File: config.mk
export PLATFORM = ihp-sg13g2
export DESIGN_NAME = rc4_search_sequencer
export DESIGN_NICKNAME = d
export VERILOG_FILES = /design/src/rtl/rc4_search_sequencer.sv
export SDC_FILE = /design/constraint.sdc
export NUM_CORES = 1
export LEC_CHECK = 0
export ABC_CLOCK_PERIOD_IN_PS = 1500
export BUFFER_PORTS_ARGS = -buffer_cell sg13g2_buf_4
export CORE_ASPECT_RATIO = 0.8
export CORE_MARGIN = 20
export CORE_UTILIZATION = 51
export CTS_BUF_LIST = sg13g2_buf_16
export CTS_CLUSTER_DIAMETER = 50
export DETAILED_ROUTE_END_ITERATION = 6
export PLACE_DENSITY = 0.78
export SKIP_CTS_REPAIR_TIMING = 1
export SLEW_MARGIN = 20
export SYNTH_ARGS = -nofsm -noshare
export SYNTH_HDL_FRONTEND = slang
export SYNTH_SLANG_ARGS = --single-unit
File: constraint.sdc
create_clock -name CLOCK_50 -period 1.5 [get_ports CLOCK_50]
set_input_delay 0.225 -clock CLOCK_50 [delete_from_list [all_inputs] [get_ports CLOCK_50]]
set_output_delay 0.225 -clock CLOCK_50 [all_outputs]
set_load 0.02 [all_outputs]
File: src/rtl/rc4_search_sequencer.sv
// Key-search sequencer: walks keys KEY_FIRST..KEY_LAST through init/shuffle/read/decrypt sub-FSMs.
// Latency: one CLEAR cycle per key plus the four phase durations and one NEXT_KEY cycle; watchdog per phase.
// Backpressure: each phase start level is held until that phase's done flag; stop aborts any state to IDLE.
module rc4_search_sequencer #(
    parameter int unsigned            KEY_WIDTH      = 24,
    parameter logic [KEY_WIDTH-1:0]   KEY_FIRST      = '0,
    parameter logic [KEY_WIDTH-1:0]   KEY_LAST       = KEY_WIDTH'(24'h3FFFFF),
    parameter int unsigned            TIMEOUT_CYCLES = 4096
) (
    input  logic                 CLOCK_50,
    input  logic                 reset_n,
    input  logic                 start,
    input  logic                 stop,
    input  logic                 s_i_i_done,
    input  logic                 shuffle_done,
    input  logic                 s_read_done,
    input  logic                 decrypt_done,
    input  logic                 decrypt_valid,
    output logic                 start_s_i_i,
    output logic                 start_shuffle,
    output logic                 s_data_read_start,
    output logic                 start_decrypt,
    output logic                 reset_all,
    output logic [KEY_WIDTH-1:0] current_key,
    output logic [3:0]           current_state,
    output logic                 busy,
    output logic                 found,
    output logic                 exhausted,
    output logic                 timeout_err
);

    typedef enum logic [3:0] {
        ST_IDLE      = 4'd0,
        ST_CLEAR     = 4'd1,
        ST_INIT      = 4'd2,
        ST_SHUFFLE   = 4'd3,
        ST_READ_S    = 4'd4,
        ST_DECRYPT   = 4'd5,
        ST_NEXT_KEY  = 4'd6,
        ST_FOUND     = 4'd7,
        ST_EXHAUSTED = 4'd8,
        ST_FAULT     = 4'd9
    } state_t;

    localparam int unsigned   WD_W   = $clog2(TIMEOUT_CYCLES + 1);
    // Expiry is judged on the value the counter is about to reach, so FAULT
    // lands TIMEOUT_CYCLES-1 edges after phase entry.
    localparam logic [WD_W-1:0] WD_EXP = WD_W'(TIMEOUT_CYCLES - 2);

    state_t               state_q, state_d;
    logic [KEY_WIDTH-1:0] key_q, key_d;
    logic [WD_W-1:0]      wdog_q, wdog_d;
    logic                 terr_q, terr_d;

    logic phase_done;
    logic wd_expired;

    always_ff @(posedge CLOCK_50 or negedge reset_n) begin
        if (!reset_n) begin
            state_q <= ST_IDLE;
            key_q   <= KEY_FIRST;
            wdog_q  <= '0;
            terr_q  <= 1'b0;
        end else begin
            state_q <= state_d;
            key_q   <= key_d;
            wdog_q  <= wdog_d;
            terr_q  <= terr_d;
        end
    end

    always_comb begin
        state_d    = state_q;
        key_d      = key_q;
        terr_d     = terr_q;
        phase_done = 1'b0;
        wd_expired = (wdog_q == WD_EXP);

        case (state_q)
            ST_IDLE: begin
                if (start && !stop) begin
                    key_d   = KEY_FIRST;
                    terr_d  = 1'b0;
                    state_d = ST_CLEAR;
                end
            end
            ST_CLEAR: state_d = ST_INIT;
            ST_INIT: begin
                phase_done = s_i_i_done;
                if (phase_done) state_d = ST_SHUFFLE;
            end
            ST_SHUFFLE: begin
                phase_done = shuffle_done;
                if (phase_done) state_d = ST_READ_S;
            end
            ST_READ_S: begin
                phase_done = s_read_done;
                if (phase_done) state_d = ST_DECRYPT;
            end
            ST_DECRYPT: begin
                phase_done = decrypt_done;
                if (phase_done) state_d = decrypt_valid ? ST_FOUND : ST_NEXT_KEY;
            end
            ST_NEXT_KEY: begin
                if (key_q == KEY_LAST) begin
                    state_d = ST_EXHAUSTED;
                end else begin
                    key_d   = key_q + KEY_WIDTH'(1);
                    state_d = ST_CLEAR;
                end
            end
            ST_FOUND, ST_EXHAUSTED, ST_FAULT: state_d = state_q;
            default: state_d = ST_IDLE;
        endcase

        // A done flag on the expiry cycle takes priority over the watchdog.
        if ((state_q == ST_INIT || state_q == ST_SHUFFLE ||
             state_q == ST_READ_S || state_q == ST_DECRYPT) &&
            !phase_done && wd_expired) begin
            state_d = ST_FAULT;
            terr_d  = 1'b1;
        end

        if (stop && state_q != ST_IDLE) begin
            state_d = ST_IDLE;
            key_d   = key_q;
            terr_d  = terr_q;
        end

        wdog_d = '0;
        if ((state_d == ST_INIT || state_d == ST_SHUFFLE ||
             state_d == ST_READ_S || state_d == ST_DECRYPT) &&
            state_d == state_q) begin
            wdog_d = wdog_q + WD_W'(1);
        end
    end

    assign start_s_i_i       = (state_q == ST_INIT);
    assign start_shuffle     = (state_q == ST_SHUFFLE);
    assign s_data_read_start = (state_q == ST_READ_S);
    assign start_decrypt     = (state_q == ST_DECRYPT);
    assign reset_all         = (state_q == ST_CLEAR);
    assign current_key       = key_q;
    assign current_state     = state_q;
    assign busy              = (state_q >= ST_CLEAR) && (state_q <= ST_NEXT_KEY);
    assign found             = (state_q == ST_FOUND);
    assign exhausted         = (state_q == ST_EXHAUSTED);
    assign timeout_err       = terr_q;

endmodule

File: ihp-sg13g2_excerpts/config.mk
# From ihp-sg13g2/config.mk (excerpt)
# A value set with ?= is a default, which the design's own settings replace.
export DONT_USE_CELLS += \
sg13g2_lgcp_1 \
sg13g2_sighold \
sg13g2_slgcp_1 \
sg13g2_dfrbp_2
export IO_PLACER_V ?= Metal2
export IO_PLACER_H ?= Metal3
export MIN_ROUTING_LAYER    ?= Metal2
export MAX_ROUTING_LAYER    ?= Metal5
File: ihp-sg13g2_excerpts/tech.lef
# From ihp-sg13g2/lef/sg13g2_tech.lef (excerpt)
LAYER Metal1
  TYPE ROUTING ;
  DIRECTION HORIZONTAL ;
  PITCH 0.42 ;
  WIDTH 0.16 ;
END Metal1
LAYER Metal2
  TYPE ROUTING ;
  DIRECTION VERTICAL ;
  PITCH 0.48 ;
  WIDTH 0.20 ;
END Metal2
LAYER Metal3
  TYPE ROUTING ;
  DIRECTION HORIZONTAL ;
  PITCH 0.42 ;
  WIDTH 0.20 ;
END Metal3
LAYER Metal4
  TYPE ROUTING ;
  DIRECTION VERTICAL ;
  PITCH 0.48 ;
  WIDTH 0.20 ;
END Metal4
LAYER Metal5
  TYPE ROUTING ;
  DIRECTION HORIZONTAL ;
  PITCH 0.42 ;
  WIDTH 0.20 ;
END Metal5
# From ihp-sg13g2/lef/sg13g2_stdcell.lef (excerpt)
SITE CoreSite
  CLASS CORE ;
  SIZE 0.48 BY 3.78 ;
END CoreSite
File: ihp-sg13g2_excerpts/setRC.tcl
# From ihp-sg13g2/setRC.tcl (excerpt)
# kohm/um and pF/um, for estimates until the routed wires are extracted.
set_layer_rc -layer Metal2 -resistance 2.53519E-03 -capacitance 1.69121E-04
set_layer_rc -layer Metal3 -resistance 1.54329E-03 -capacitance 1.82832E-04
set_layer_rc -layer Metal4 -resistance 6.31424E-04 -capacitance 1.66454E-04
set_layer_rc -layer Metal5 -resistance 6.84051E-04 -capacitance 8.57431E-05
set_wire_rc -signal -resistance 2.07259E-03 -capacitance 1.73072E-04
set_wire_rc -clock -resistance 2.48603E-03 -capacitance 1.44812E-04
File: ihp-sg13g2_excerpts/cells.lib
/* An excerpt, not the whole library; the values are those that the flow read. Cells: for some kinds
   of gate, the type with the most total area after synthesis of the first run. Some cells of the
   worst setup path after synthesis of the first run are included. Delay tables are given for some
   arcs of that path. Everything else is left out. */
/* ihp-sg13g2/lib/sg13g2_stdcell_typ_1p20V_25C.lib */
library (sg13g2_stdcell_typ_1p20V_25C) {
  delay_model : table_lookup;
  capacitive_load_unit (1,pf);
  leakage_power_unit : "1pW";
  time_unit : "1ns";
  voltage_unit : "1V";
  nom_temperature : 25;
  nom_voltage : 1.2;
  operating_conditions (sg13g2_stdcell_typ_1p20V_25C) {
    process : 1;
    temperature : 25;
    voltage : 1.2;
  }
  lu_table_template (TIMING_DELAY_7x7ds1) {
    variable_1 : input_net_transition;
    variable_2 : total_output_net_capacitance;
  }
  cell (sg13g2_a21oi_1) {
    area : 9.072;
    cell_leakage_power : 114.477;
    pin (Y) {
      direction : "output";
      function : "!((A1*A2)+B1)";
    }
    pin (A1) {
      direction : "input";
      capacitance : 0.00301392;
      rise_capacitance : 0.00298592;
      fall_capacitance : 0.00304192;
    }
    pin (A2) {
      direction : "input";
      capacitance : 0.00304949;
      rise_capacitance : 0.00309582;
      fall_capacitance : 0.00300316;
    }
    pin (B1) {
      direction : "input";
      capacitance : 0.00287829;
      rise_capacitance : 0.0029488;
      fall_capacitance : 0.00280779;
    }
  }
  cell (sg13g2_and3_1) {
    area : 12.7008;
    pin (X) {
      direction : "output";
      function : "(A*B*C)";
      timing () {
        related_pin : "C";
        timing_sense : positive_unate;
        timing_type : combinational;
        cell_rise (TIMING_DELAY_7x7ds1) {
          index_1 ("0.0186, 0.0966, 0.174, 0.3294, 0.6408, 1.263, 2.5074");
          index_2 ("0.001, 0.0234, 0.039, 0.0648, 0.108, 0.18, 0.3");
          values ( \
            "0.102966, 0.178324, 0.22243, 0.294124, 0.413739, 0.612853, 0.944214", \
            "0.132, 0.208011, 0.252019, 0.323793, 0.443281, 0.642261, 0.973695", \
            "0.152779, 0.230248, 0.274508, 0.346346, 0.466001, 0.665074, 0.997022", \
            "0.18448, 0.264937, 0.309197, 0.381143, 0.500783, 0.699853, 1.03113", \
            "0.230182, 0.31692, 0.361601, 0.433694, 0.553215, 0.752401, 1.08406", \
            "0.288852, 0.39, 0.4359, 0.508476, 0.62829, 0.827051, 1.15799", \
            "0.366046, 0.489932, 0.541633, 0.617824, 0.73948, 0.938305, 1.27002" \
          );
        }
      }
    }
    pin (A) {
      direction : "input";
      capacitance : 0.00253572;
      rise_capacitance : 0.0025286;
      fall_capacitance : 0.00254283;
    }
    pin (B) {
      direction : "input";
      capacitance : 0.00251441;
      rise_capacitance : 0.00255653;
      fall_capacitance : 0.00247229;
    }
    pin (C) {
      direction : "input";
      capacitance : 0.00252248;
      rise_capacitance : 0.00257661;
      fall_capacitance : 0.00246835;
    }
  }
  cell (sg13g2_dfrbpq_1) {
    area : 48.9888;
    cell_leakage_power : 510.516;
    pin (Q) {
      direction : "output";
      function : "IQ";
    }
    pin (CLK) {
      direction : "input";
      capacitance : 0.00276968;
      rise_capacitance : 0.00296935;
      fall_capacitance : 0.00253673;
    }
    pin (D) {
      direction : "input";
      capacitance : 0.00141962;
      rise_capacitance : 0.00140953;
      fall_capacitance : 0.00142972;
    }
    pin (RESET_B) {
      direction : "input";
      capacitance : 0.00508666;
      rise_capacitance : 0.00509659;
      fall_capacitance : 0.00507838;
    }
    ff (IQ,IQN) {
      clear : "RESET_B'";
      clocked_on : "CLK";
      next_state : "D";
    }
  }
  cell (sg13g2_nand2_1) {
    area : 7.2576;
    cell_leakage_power : 81.2456;
    pin (Y) {
      direction : "output";
      function : "!(A*B)";
    }
    pin (A) {
      direction : "input";
      capacitance : 0.00288593;
      rise_capacitance : 0.00292764;
      fall_capacitance : 0.00284422;
    }
    pin (B) {
      direction : "input";
      capacitance : 0.00297812;
      rise_capacitance : 0.00309603;
      fall_capacitance : 0.0028602;
    }
  }
  cell (sg13g2_nand4_1) {
    area : 10.8864;
    pin (Y) {
      direction : "output";
      function : "!(A*B*C*D)";
      timing () {
        related_pin : "B";
        timing_sense : negative_unate;
        timing_type : combinational;
        cell_fall (TIMING_DELAY_7x7ds1) {
          index_1 ("0.0186, 0.0966, 0.174, 0.3294, 0.6408, 1.263, 2.5074");
          index_2 ("0.001, 0.0234, 0.039, 0.0648, 0.108, 0.18, 0.3");
          values ( \
            "0.0712232, 0.249198, 0.371532, 0.573904, 0.912287, 1.4768, 2.41725", \
            "0.0971045, 0.281225, 0.404159, 0.607289, 0.945852, 1.51009, 2.45048", \
            "0.115536, 0.311595, 0.435433, 0.638403, 0.97753, 1.54208, 2.48256", \
            "0.142168, 0.366828, 0.495835, 0.701153, 1.0408, 1.60588, 2.54714", \
            "0.179651, 0.458491, 0.602686, 0.821321, 1.16821, 1.73442, 2.67545", \
            "0.235331, 0.597597, 0.774187, 1.02576, 1.4034, 1.98936, 2.93715", \
            "0.322433, 0.80121, 1.02814, 1.34115, 1.78887, 2.44142, 3.4374" \
          );
        }
      }
    }
    pin (A) {
      direction : "input";
      capacitance : 0.00287103;
      rise_capacitance : 0.00290247;
      fall_capacitance : 0.00283958;
    }
    pin (B) {
      direction : "input";
      capacitance : 0.00301034;
      rise_capacitance : 0.00310698;
      fall_capacitance : 0.00291369;
    }
    pin (C) {
      direction : "input";
      capacitance : 0.00302907;
      rise_capacitance : 0.00313842;
      fall_capacitance : 0.00291972;
    }
    pin (D) {
      direction : "input";
      capacitance : 0.00299934;
      rise_capacitance : 0.00312127;
      fall_capacitance : 0.00287742;
    }
  }
  cell (sg13g2_nor2_1) {
    area : 7.2576;
    cell_leakage_power : 82.9235;
    pin (Y) {
      direction : "output";
      function : "!(A+B)";
    }
    pin (A) {
      direction : "input";
      capacitance : 0.00304068;
      rise_capacitance : 0.00301218;
      fall_capacitance : 0.00306918;
    }
    pin (B) {
      direction : "input";
      capacitance : 0.00291906;
      rise_capacitance : 0.00299277;
      fall_capacitance : 0.00284534;
    }
  }
  cell (sg13g2_o21ai_1) {
    area : 9.072;
    cell_leakage_power : 126.64;
    pin (Y) {
      direction : "output";
      function : "!((A1+A2)*B1)";
    }
    pin (A1) {
      direction : "input";
      capacitance : 0.00337155;
      rise_capacitance : 0.00346418;
      fall_capacitance : 0.00327892;
    }
    pin (A2) {
      direction : "input";
      capacitance : 0.0033406;
      rise_capacitance : 0.00352754;
      fall_capacitance : 0.00315366;
    }
    pin (B1) {
      direction : "input";
      capacitance : 0.00320963;
      rise_capacitance : 0.00329962;
      fall_capacitance : 0.00311964;
    }
  }
}
=== Cells and area after synthesis of the first run, for the excerpt's cell types ===
{| class="wikitable"
|+ Cells by type
! library cell !! number !! area (µm²)
|-
| dfrbpq_1 || 42 || 2,057.5
|-
| o21ai_1 || 32 || 290.3
|-
| nor2_1 || 30 || 217.7
|-
| nand2_1 || 28 || 203.2
|-
| a21oi_1 || 21 || 190.5
|-
| nand4_1 || 14 || 152.4
|-
| and3_1 || 2 || 25.4
|-
| other types (21) || 126 || 1,277.3
|-
| total || 295 || 4,414.4
|}

=== Cell delays on the worst setup path before layout of the first run ===
No wires, ideal clock.

* Kind: register to register
* Launch clock arrival: 0.0000 ns

{| class="wikitable"
|+ Arc by arc
! library cell !! arc !! transitions !! input transition (ns) !! output load (pF) !! arc delay (ns)
|-
| dfrbpq_1 || CLK -> Q || rise -> rise || 0.0000 || 0.0447 || 0.2717
|-
| nand4_1 || B -> Y || rise -> fall || 0.1885 || 0.0226 || 0.3100
|-
| nor3_2 || B -> Y || fall -> rise || 0.2843 || 0.0204 || 0.2200
|-
| and3_1 || C -> X || rise -> rise || 0.1873 || 0.0027 || 0.1612
|-
| buf_2 || A -> X || rise -> rise || 0.0340 || 0.0302 || 0.1084
|-
| nand4_1 || D -> Y || rise -> fall || 0.0722 || 0.0028 || 0.1149
|-
| a21o_1 || A2 -> X || fall -> fall || 0.0931 || 0.0028 || 0.1355
|-
| a21o_1 || A2 -> X || fall -> fall || 0.0275 || 0.0014 || 0.1054
|}

* Data arrival time: 1.4271 ns
* Data required time: 1.3810 ns
* Slack: -0.0460 ns

==> flow_summary.toml, run 1 <==
[sta]
final_max_slew_viol_count = 0
hold_ws_ps = 223
clock.fmax_ghz = 0.693
fin_skew_ps = 4.39
worst_pin_slew_ps = 340
setup_viol = 0
period_share_pct = 96.2
min_period_ps = 1440
hold_viol_final = 0
slew_headroom_pct = 86.5
drv_fanout = 0

[cts]
cts_buffer_depth = 2
clk_latency_ps = 160
root_buffer = "buf_16"
cts_tree = "built"
cts.sinks = 42
cts_buffers = 9
clk_pin_slew_worst_paths_ps = 20
ctsHtreeMaxLevel = 3

[pwr]
power_density_nw_per_um2 = 647
ir_drop_v = 0.00497
p_leak_nw = 190

[yosys]
synth-main-ff-cell = "dfrbpq_1"
netlist_area_sq_um = 4410
synth_top_area_share_pct = 46.6
synth_top_area_cell = "dfrbpq_1"
synth.net_count = 304
ys_seq_area_share_pct = 46.6
ys_ff_latch = 42
ys.warnings.count = 1
synth.avg_cell_area_sq_um = 15.0
ys_types = 28
synth_cells = 295
synth_area_leaders = "dfrbpq_1, o21ai_1, nor2_1"

[hold_path]
hold_class = "input pin to register"

[routing]
drt-vias-per-instance = 6.02
drt-pass1-iter-count = 4
ant_nets = 0
drt_wl_total_um = 9250
vias = 2361
wl_per_cell_um = 23.6
drc = 0
drt_iter0_markers = 58

[floorplan]
coreArea_sq_um = 8230
die_w_um = 144
fp.dieH_um = 123
die_area_sq_um = 17700
start_util_pct = 53.6
fp-row-count = 21
taps = 0
ioPinCount = 46

[placement]
detailed_place_hpwl_um = 7040
place_area_sq_um = 5370
portBuffers = 45
gp_congestion = 0.522

[setup_path]
crit_end = "current_key[2]"
critPathMaxFanout = 8
path_class = "register to register"
worst_ep_arrival_time_ps = 1480
critPathLaunchType = "register"
r2r_start = "current_key[2]"
r2r_cells = 9
cp_data_required_time_ps = 1530
r2r_slack_ps = 60
reg2reg_to = "current_key[2]"
crit_start = "current_key[2]"
end_kind = "register"

[global_routing]
grt_pass1_wl_um = 14800
grt_pass1_vias = 2449
antenna_found_initial = 0
grt_max_degree = 9
grt-ovfl-total = 0
grt_use_total_pct = 7.16

[finish]
design_area_sq_um = 5850
nets = 397
area_growth_pct = 32.5
n_antenna_cell = 0
layout-drive-gt1-share_pct = 17.6
nFillCells = 394

[status]
status = "complete, no violations"

[run]
drv_cap = 0
-- metal layers --
layer	up-vias	wire [um]	share of wire (%)	global-route usage, %
Metal4	0	98	1.1	0
Metal2	1084	4900	53	17.6
Metal1	1258	-	-	-
Metal3	19	4250	46	11.7
Metal5	-	0	0	0
-- registers in the layout, indices dropped and copies added (netlist names) --
register       flops
current_key       24
wdog_q            13
current_state      4
timeout_err        1
-- cells in the final DEF (no fill, tap or decap), types with 7 or more instances in the layout --
cell,synthesis,final
a21o_1,7,7
a21oi_1,21,21
buf_1,8,43
buf_16,0,9
buf_4,0,45
dfrbpq_1,42,40
inv_1,13,19
nand2_1,28,28
nand2b_1,11,11
nand3_1,11,11
nand4_1,14,14
nor2_1,30,30
nor3_1,18,17
o21ai_1,32,32
xor2_1,10,10
-- worst max-delay path, stage by stage (launching register included) --
cell and delay (ps):
dfrbpq_1 210, nand4_1 220, buf_1 120, nor2_1 120, and4_1 210, nor2_2 90, buf_8 100, buf_2 80
a21oi_1 80, o21ai_1 80
-- logic make-up (layout without fill, tap and decap cells) --
family / Yosys count / after routing / synth area share [%]
XOR/XNOR: 15 / 15 / 4.93
buffers and inverters: 27 / 124 / 4.15
AO/OA/AOI/OAI: 63 / 63 / 13.7
flip-flops: 42 / 42 / 46.6
AND/OR/NAND/NOR: 148 / 148 / 30.6
-- area by class of cell --
cell class / instances / area (sq um) / share of cell area (%)
timing repair buffer: 96 / 1100 / 18.7
multi-input combinational: 226 / 2180 / 37.3
clock inverter: 6 / 32.7 / 0.558
inverter: 13 / 70.8 / 1.21
clock buffer: 9 / 408 / 6.98
sequential: 42 / 2060 / 35.2
-- where the power goes --
group / total, mW / switching (mW) / internal (mW)
combinational: 0.851 / 0.459 / 0.392
sequential: 1.69 / 0.0658 / 1.62
clock: 1.25 / 0.363 / 0.882
total: 3.79 / 0.887 / 2.90
-- stage by stage --
step	TNS, ps	instances	power [mW]	worst slack, ps	utilization, %
after global placement	0	373	2.53	117	65.2
final	0	392	3.79	56.5	71.1
after CTS	-20.1	388	3.79	-20.1	70.6
after detailed placement	-11.9	373	2.54	-11.9	65.2
after floorplan	0	295	2.17	5.37	-
after global routing	-9.94	392	3.92	-6.86	71.1
-- cell usage after synthesis, drive strengths merged, types with 7 or more instances --
| master | instances |
|---|---|
| o21ai | 32 |
| xor2 | 10 |
| nand4 | 14 |
| nand2 | 28 |
| nor2 | 31 |
| nand2b | 11 |
| inv | 13 |
| nor3 | 19 |
| a21o | 7 |
| nand3 | 11 |
| buf | 14 |
| dfrbpq | 42 |
| a21oi | 22 |
-- worst min path at each step --
stage	cells after the start	slack, ps	start	end
final	2	220	stop	current_state[0]
after global routing	2	220	stop	current_state[0]
after CTS	2	220	stop	current_state[0]
after detailed placement	2	280	timeout_err	timeout_err
after global placement	2	280	timeout_err	timeout_err
after floorplan	1	280	stop	current_state[0]
(Power assumes the default switching activity.)
==> run 2, diff against run 1 <==
--- a/config.mk
+++ b/config.mk
@@ -9,11 +9,11 @@
 export BUFFER_PORTS_ARGS = -buffer_cell sg13g2_buf_4
 export CORE_ASPECT_RATIO = 0.8
 export CORE_MARGIN = 20
-export CORE_UTILIZATION = 51
-export CTS_BUF_LIST = sg13g2_buf_16
+export CORE_UTILIZATION = 52
+export CTS_BUF_LIST = sg13g2_buf_8
 export CTS_CLUSTER_DIAMETER = 50
 export DETAILED_ROUTE_END_ITERATION = 6
-export PLACE_DENSITY = 0.78
+export PLACE_DENSITY = 0.79
 export SKIP_CTS_REPAIR_TIMING = 1
 export SLEW_MARGIN = 20
 export SYNTH_ARGS = -nofsm -noshare
==> run 2 against run 1 <==
Net effect: final cell count decreased by 0.26%; highest routed layer unchanged; maximum frequency increased by 2.4%; utilization down 2.4 points; largest power group unchanged; critical path type unchanged; sequential power is essentially flat.
==> flow_summary.toml, run 2 (same netlist as run 1, synthesis figures left out) <==
[floorplan]
fp-row-count = 21
die_w_um = 143
die_area_sq_um = 17500
ioPinCount = 46
start_util_pct = 54.1
fp.dieH_um = 122
taps = 0
coreArea_sq_um = 8150

[placement]
dp_worst_setup_slack_ps = 8.93
detailed_place_hpwl_um = 6910
gp_congestion = 0.511
portBuffers = 45

[pwr]
ir_drop_v = 0.00557
finalPower_mw = 3.27
power_density_nw_per_um2 = 583
p_leak_nw = 192

[finish]
n_antenna_cell = 0
layout-drive-gt1-share_pct = 17.9
final_cell_mix = "buf_4, buf_1, dfrbpq_1"
area_growth_pct = 26.9
nets = 396
largest_register_ffs = 24
layout_commonest_cell = "buf_4"

[sta]
final_max_slew_viol_count = 0
worst_slack_ps = 89.8
clock.fmax_ghz = 0.709
period_share_pct = 94.0
min_period_ps = 1410
hold_viol_final = 0
setup_viol = 0
fin_skew_ps = 3.33
worst_pin_slew_ps = 259
drv_fanout = 0
slew_headroom_pct = 89.7

[cts]
cts_tree = "built"
cts_buffer_depth = 2
root_buffer = "buf_8"
clk_pin_slew_worst_paths_ps = 30
cts.sinks = 42
clk_latency_ps = 170
ctsHtreeMaxLevel = 3
cts_buffers = 9

[routing]
drt_wl_total_um = 8910
drc = 0
drt_iter0_markers = 112
wl_per_cell_um = 22.8
drt-vias-per-instance = 6.16
ant_nets = 0
dr_wl_metal3_um = 4030
vias = 2408
wl_metal4_um = 75
metal2_length_um = 4800
drt-pass1-iter-count = 4

[global_routing]
antenna_found_initial = 0
grt_pass1_vias = 2388
grt_max_degree = 9
grt_pass1_wl_um = 14600
grt-ovfl-total = 0
grt_use_total_pct = 7.11

[status]
status = "complete, no violations"

[setup_path]
cp_data_required_time_ps = 1550
worst_ep_arrival_time_ps = 1460
end_kind = "register"
critPathMaxFanout = 8
path_class = "register to register"
critPathLaunchType = "register"

[hold_path]
hold_class = "input pin to register"

[run]
drv_cap = 0
[run 2: where the power goes]
group	switching (mW)	internal (mW)	total (mW)
registers	0.0496	1.62	1.67
clock network	0.294	0.453	0.747
logic	0.481	0.368	0.849
[run 2: layout make-up]
| class | count | area (sq um) |
|---|---|---|
| Multi-Input combinational cell | 226 | 2190 |
| Clock inverter | 6 | 32.7 |
| Fill cell | 417 | 2550 |
| Timing Repair Buffer | 95 | 1030 |
| Sequential cell | 42 | 2060 |
| Clock buffer | 9 | 212 |
| Inverter | 13 | 70.8 |
[run 2: through the flow]
step / hold WS [ps] / area (sq um) / utilization [%] / setup TNS (ps) / std cells
2_1_floorplan: 278 / 4420 / - / 0 / 295
3_3_place_gp: 287 / 5310 / 65.1 / 0 / 373
3_5_place_dp: 283 / 5310 / 65.1 / 0 / 373
4_1_cts: 205 / 5550 / 68.1 / -15.1 / 388
5_1_grt: 207 / 5600 / 68.7 / -25.6 / 391
6_report: 215 / 5600 / 68.7 / 0 / 391
[run 2: critical path, stage by stage, from the launching register on]
cell and delay (ps):
dfrbpq_1 210, nand4_1 140, buf_1 160, nor3_2 140, nand3_1 140, a21oi_2 140
buf_2 160, a21o_1 90, a21o_1 90
[run 2: worst paths after layout]
| check | start | endpoint | slack [ps] | cells after the start |
|---|---|---|---|---|
| worst max-delay path | current_key[3] | current_key[20] | 90 | 8 |
| worst min-delay path | stop | current_state[0] | 210 | 2 |
| worst max register to register | current_key[3] | current_key[20] | 90 | 8 |
| worst min register to register | timeout_err | timeout_err | 290 | 2 |
| max in group asynchronous | reset_n | timeout_err | 800 | 3 |
| min in group asynchronous | reset_n | current_key[11] | 260 | 1 |
[run 2: routing by layer]
layer	global-route usage (%)	part of all wire, %	vias up
Metal5	0	0	-
Metal4	0	0.84	0
Metal3	11.6	45	27
Metal2	17.3	54	1134
Metal1	-	-	1247
==> run 3, diff against run 2 <==
--- a/config.mk
+++ b/config.mk
@@ -8,7 +8,7 @@
 export ABC_CLOCK_PERIOD_IN_PS = 1500
 export BUFFER_PORTS_ARGS = -buffer_cell sg13g2_buf_4
 export CORE_ASPECT_RATIO = 0.8
-export CORE_MARGIN = 20
+export CORE_MARGIN = 22
 export CORE_UTILIZATION = 52
 export CTS_BUF_LIST = sg13g2_buf_8
 export CTS_CLUSTER_DIAMETER = 50
==> run 3 against run 2 <==
Net effect: setup slack worse by 3.7 ps; combinational power decreased by 4.7%; sequential power hardly changed; critical endpoint unchanged.
==> flow_summary.toml, run 3 (same netlist as run 1, synthesis figures left out) <==
[status]
status = "complete, no violations"

[global_routing]
grt_pass1_vias = 2359
antenna_found_initial = 0
grt_max_degree = 9
grt_use_total_pct = 6.83
grt_pass1_wl_um = 14500
grt-ovfl-total = 0

[finish]
finish.utilization_pct = 68.4
nets = 393
n_antenna_cell = 0
fin_cells = 388
area_growth_pct = 26.4
nFillCells = 438
final_cell_mix = "buf_4, buf_1, dfrbpq_1"
layout-drive-gt1-share_pct = 17.8
largest_register_ffs = 24
layout_commonest_cell = "buf_4"

[cts]
cts.sinks = 42
cts_tree = "built"
clk_latency_ps = 170
ctsHtreeMaxLevel = 3
clk_pin_slew_worst_paths_ps = 30
cts_buffer_depth = 2
cts_buffers = 9
root_buffer = "buf_8"

[sta]
hold_viol_final = 0
worst_slack_ps = 86.1
slew_headroom_pct = 88.5
fin_skew_ps = 3.52
rsz0062_at_grt = "true"
drv_fanout = 0
clock.fmax_ghz = 0.707
period_share_pct = 94.3
setup_viol = 0
hold_ws_ps = 218
final_max_slew_viol_count = 0
worst_pin_slew_ps = 289
min_period_ps = 1410

[setup_path]
end_kind = "register"
worst_ep_arrival_time_ps = 1470
critPathSlowestCell = "nand2_1"
cp.buffers_inverters = 0
slowest_delay_ps = 270
path_cells = "nand2b_2 > or2_1 > nor2_1 > nand2_1 > nor4_1 > a21o_1"
cp_data_required_time_ps = 1550
critPathMaxFanout = 7
path_class = "register to register"
critPathLaunchType = "register"
crit_family = "simple AND/OR/NAND/NOR gates"

[floorplan]
coreArea_sq_um = 8150
die_w_um = 147
start_util_pct = 54.1
fp-row-count = 21
taps = 0
ioPinCount = 46
fp.dieH_um = 126
die_area_sq_um = 18600

[pwr]
ir_drop_v = 0.0134
finalPower_mw = 3.23
p_leak_nw = 188
power_density_nw_per_um2 = 579

[placement]
gp_congestion = 0.522
detailed_place_hpwl_um = 6950
placed_cells = 371
portBuffers = 45
dp_worst_setup_slack_ps = 32.7

[routing]
ant_nets = 0
drt_iter0_markers = 108
drc = 0
vias = 2354
drt_wl_total_um = 8880
wl_per_cell_um = 22.9
drt-pass1-iter-count = 4
drt-vias-per-instance = 6.07

[hold_path]
hold_class = "input pin to register"

[run]
drv_cap = 0
==> run 3: cell count changes in the layout (fill, tap and decap cells not counted) <==
cell      delta
and3_1       +1
and3_2       -1
buf_1        -2
nand2b_2     +1
nand2b_1     -1
buf_4        -1
==> run 3: worst reg2reg max path, delay by kind of cell, from the launching register on <==
family	cells	stage delay, ps
simple gates	5	960
flops	1	230
compound gates	1	110
==> run 3: where the power goes <==
group | internal [mW] | switching (mW)
registers | 1.62 | 0.0557
clock network | 0.452 | 0.291
logic | 0.352 | 0.457
total | 2.43 | 0.804
==> run 3: worst paths after layout <==
check / slack, ps / to / from / cells after the start
worst max-delay path: 90 / current_key[20] / current_state[3] / 6
min in group asynchronous: 250 / current_key[17] / reset_n / 1
worst max register to register: 90 / current_key[20] / current_state[3] / 6
max in group asynchronous: 810 / current_key[7] / reset_n / 3
worst min-delay path: 220 / current_state[0] / stop / 2
worst min register to register: 300 / timeout_err / timeout_err / 2
==> run 3: stage by stage <==
stage / TNS (ps) / area (sq um)
6_report: 0 / 5580
4_1_cts: 0 / 5540
2_1_floorplan: 0 / 4420
3_5_place_dp: 0 / 5290
5_1_grt: -11.3 / 5580
3_3_place_gp: 0 / 5290
==> run 3: cell type report <==
type | instances | area, sq um | share of cell area, %
multi-input cells | 226 | 2200 | 39.4
flip-flops and latches | 42 | 2060 | 36.9
repair buffers | 92 | 1010 | 18.0
clock buffers | 9 | 212 | 3.80
inverters | 13 | 70.8 | 1.27
clock inverters | 6 | 32.7 | 0.585
==> run 3: per-layer routing <==
layer,global-route usage [%],part of all wire (%),wire (um)
Metal2,16.6,52,4620
Metal3,11.3,46,4110
Metal4,0,1.8,156
Metal5,0,0,0
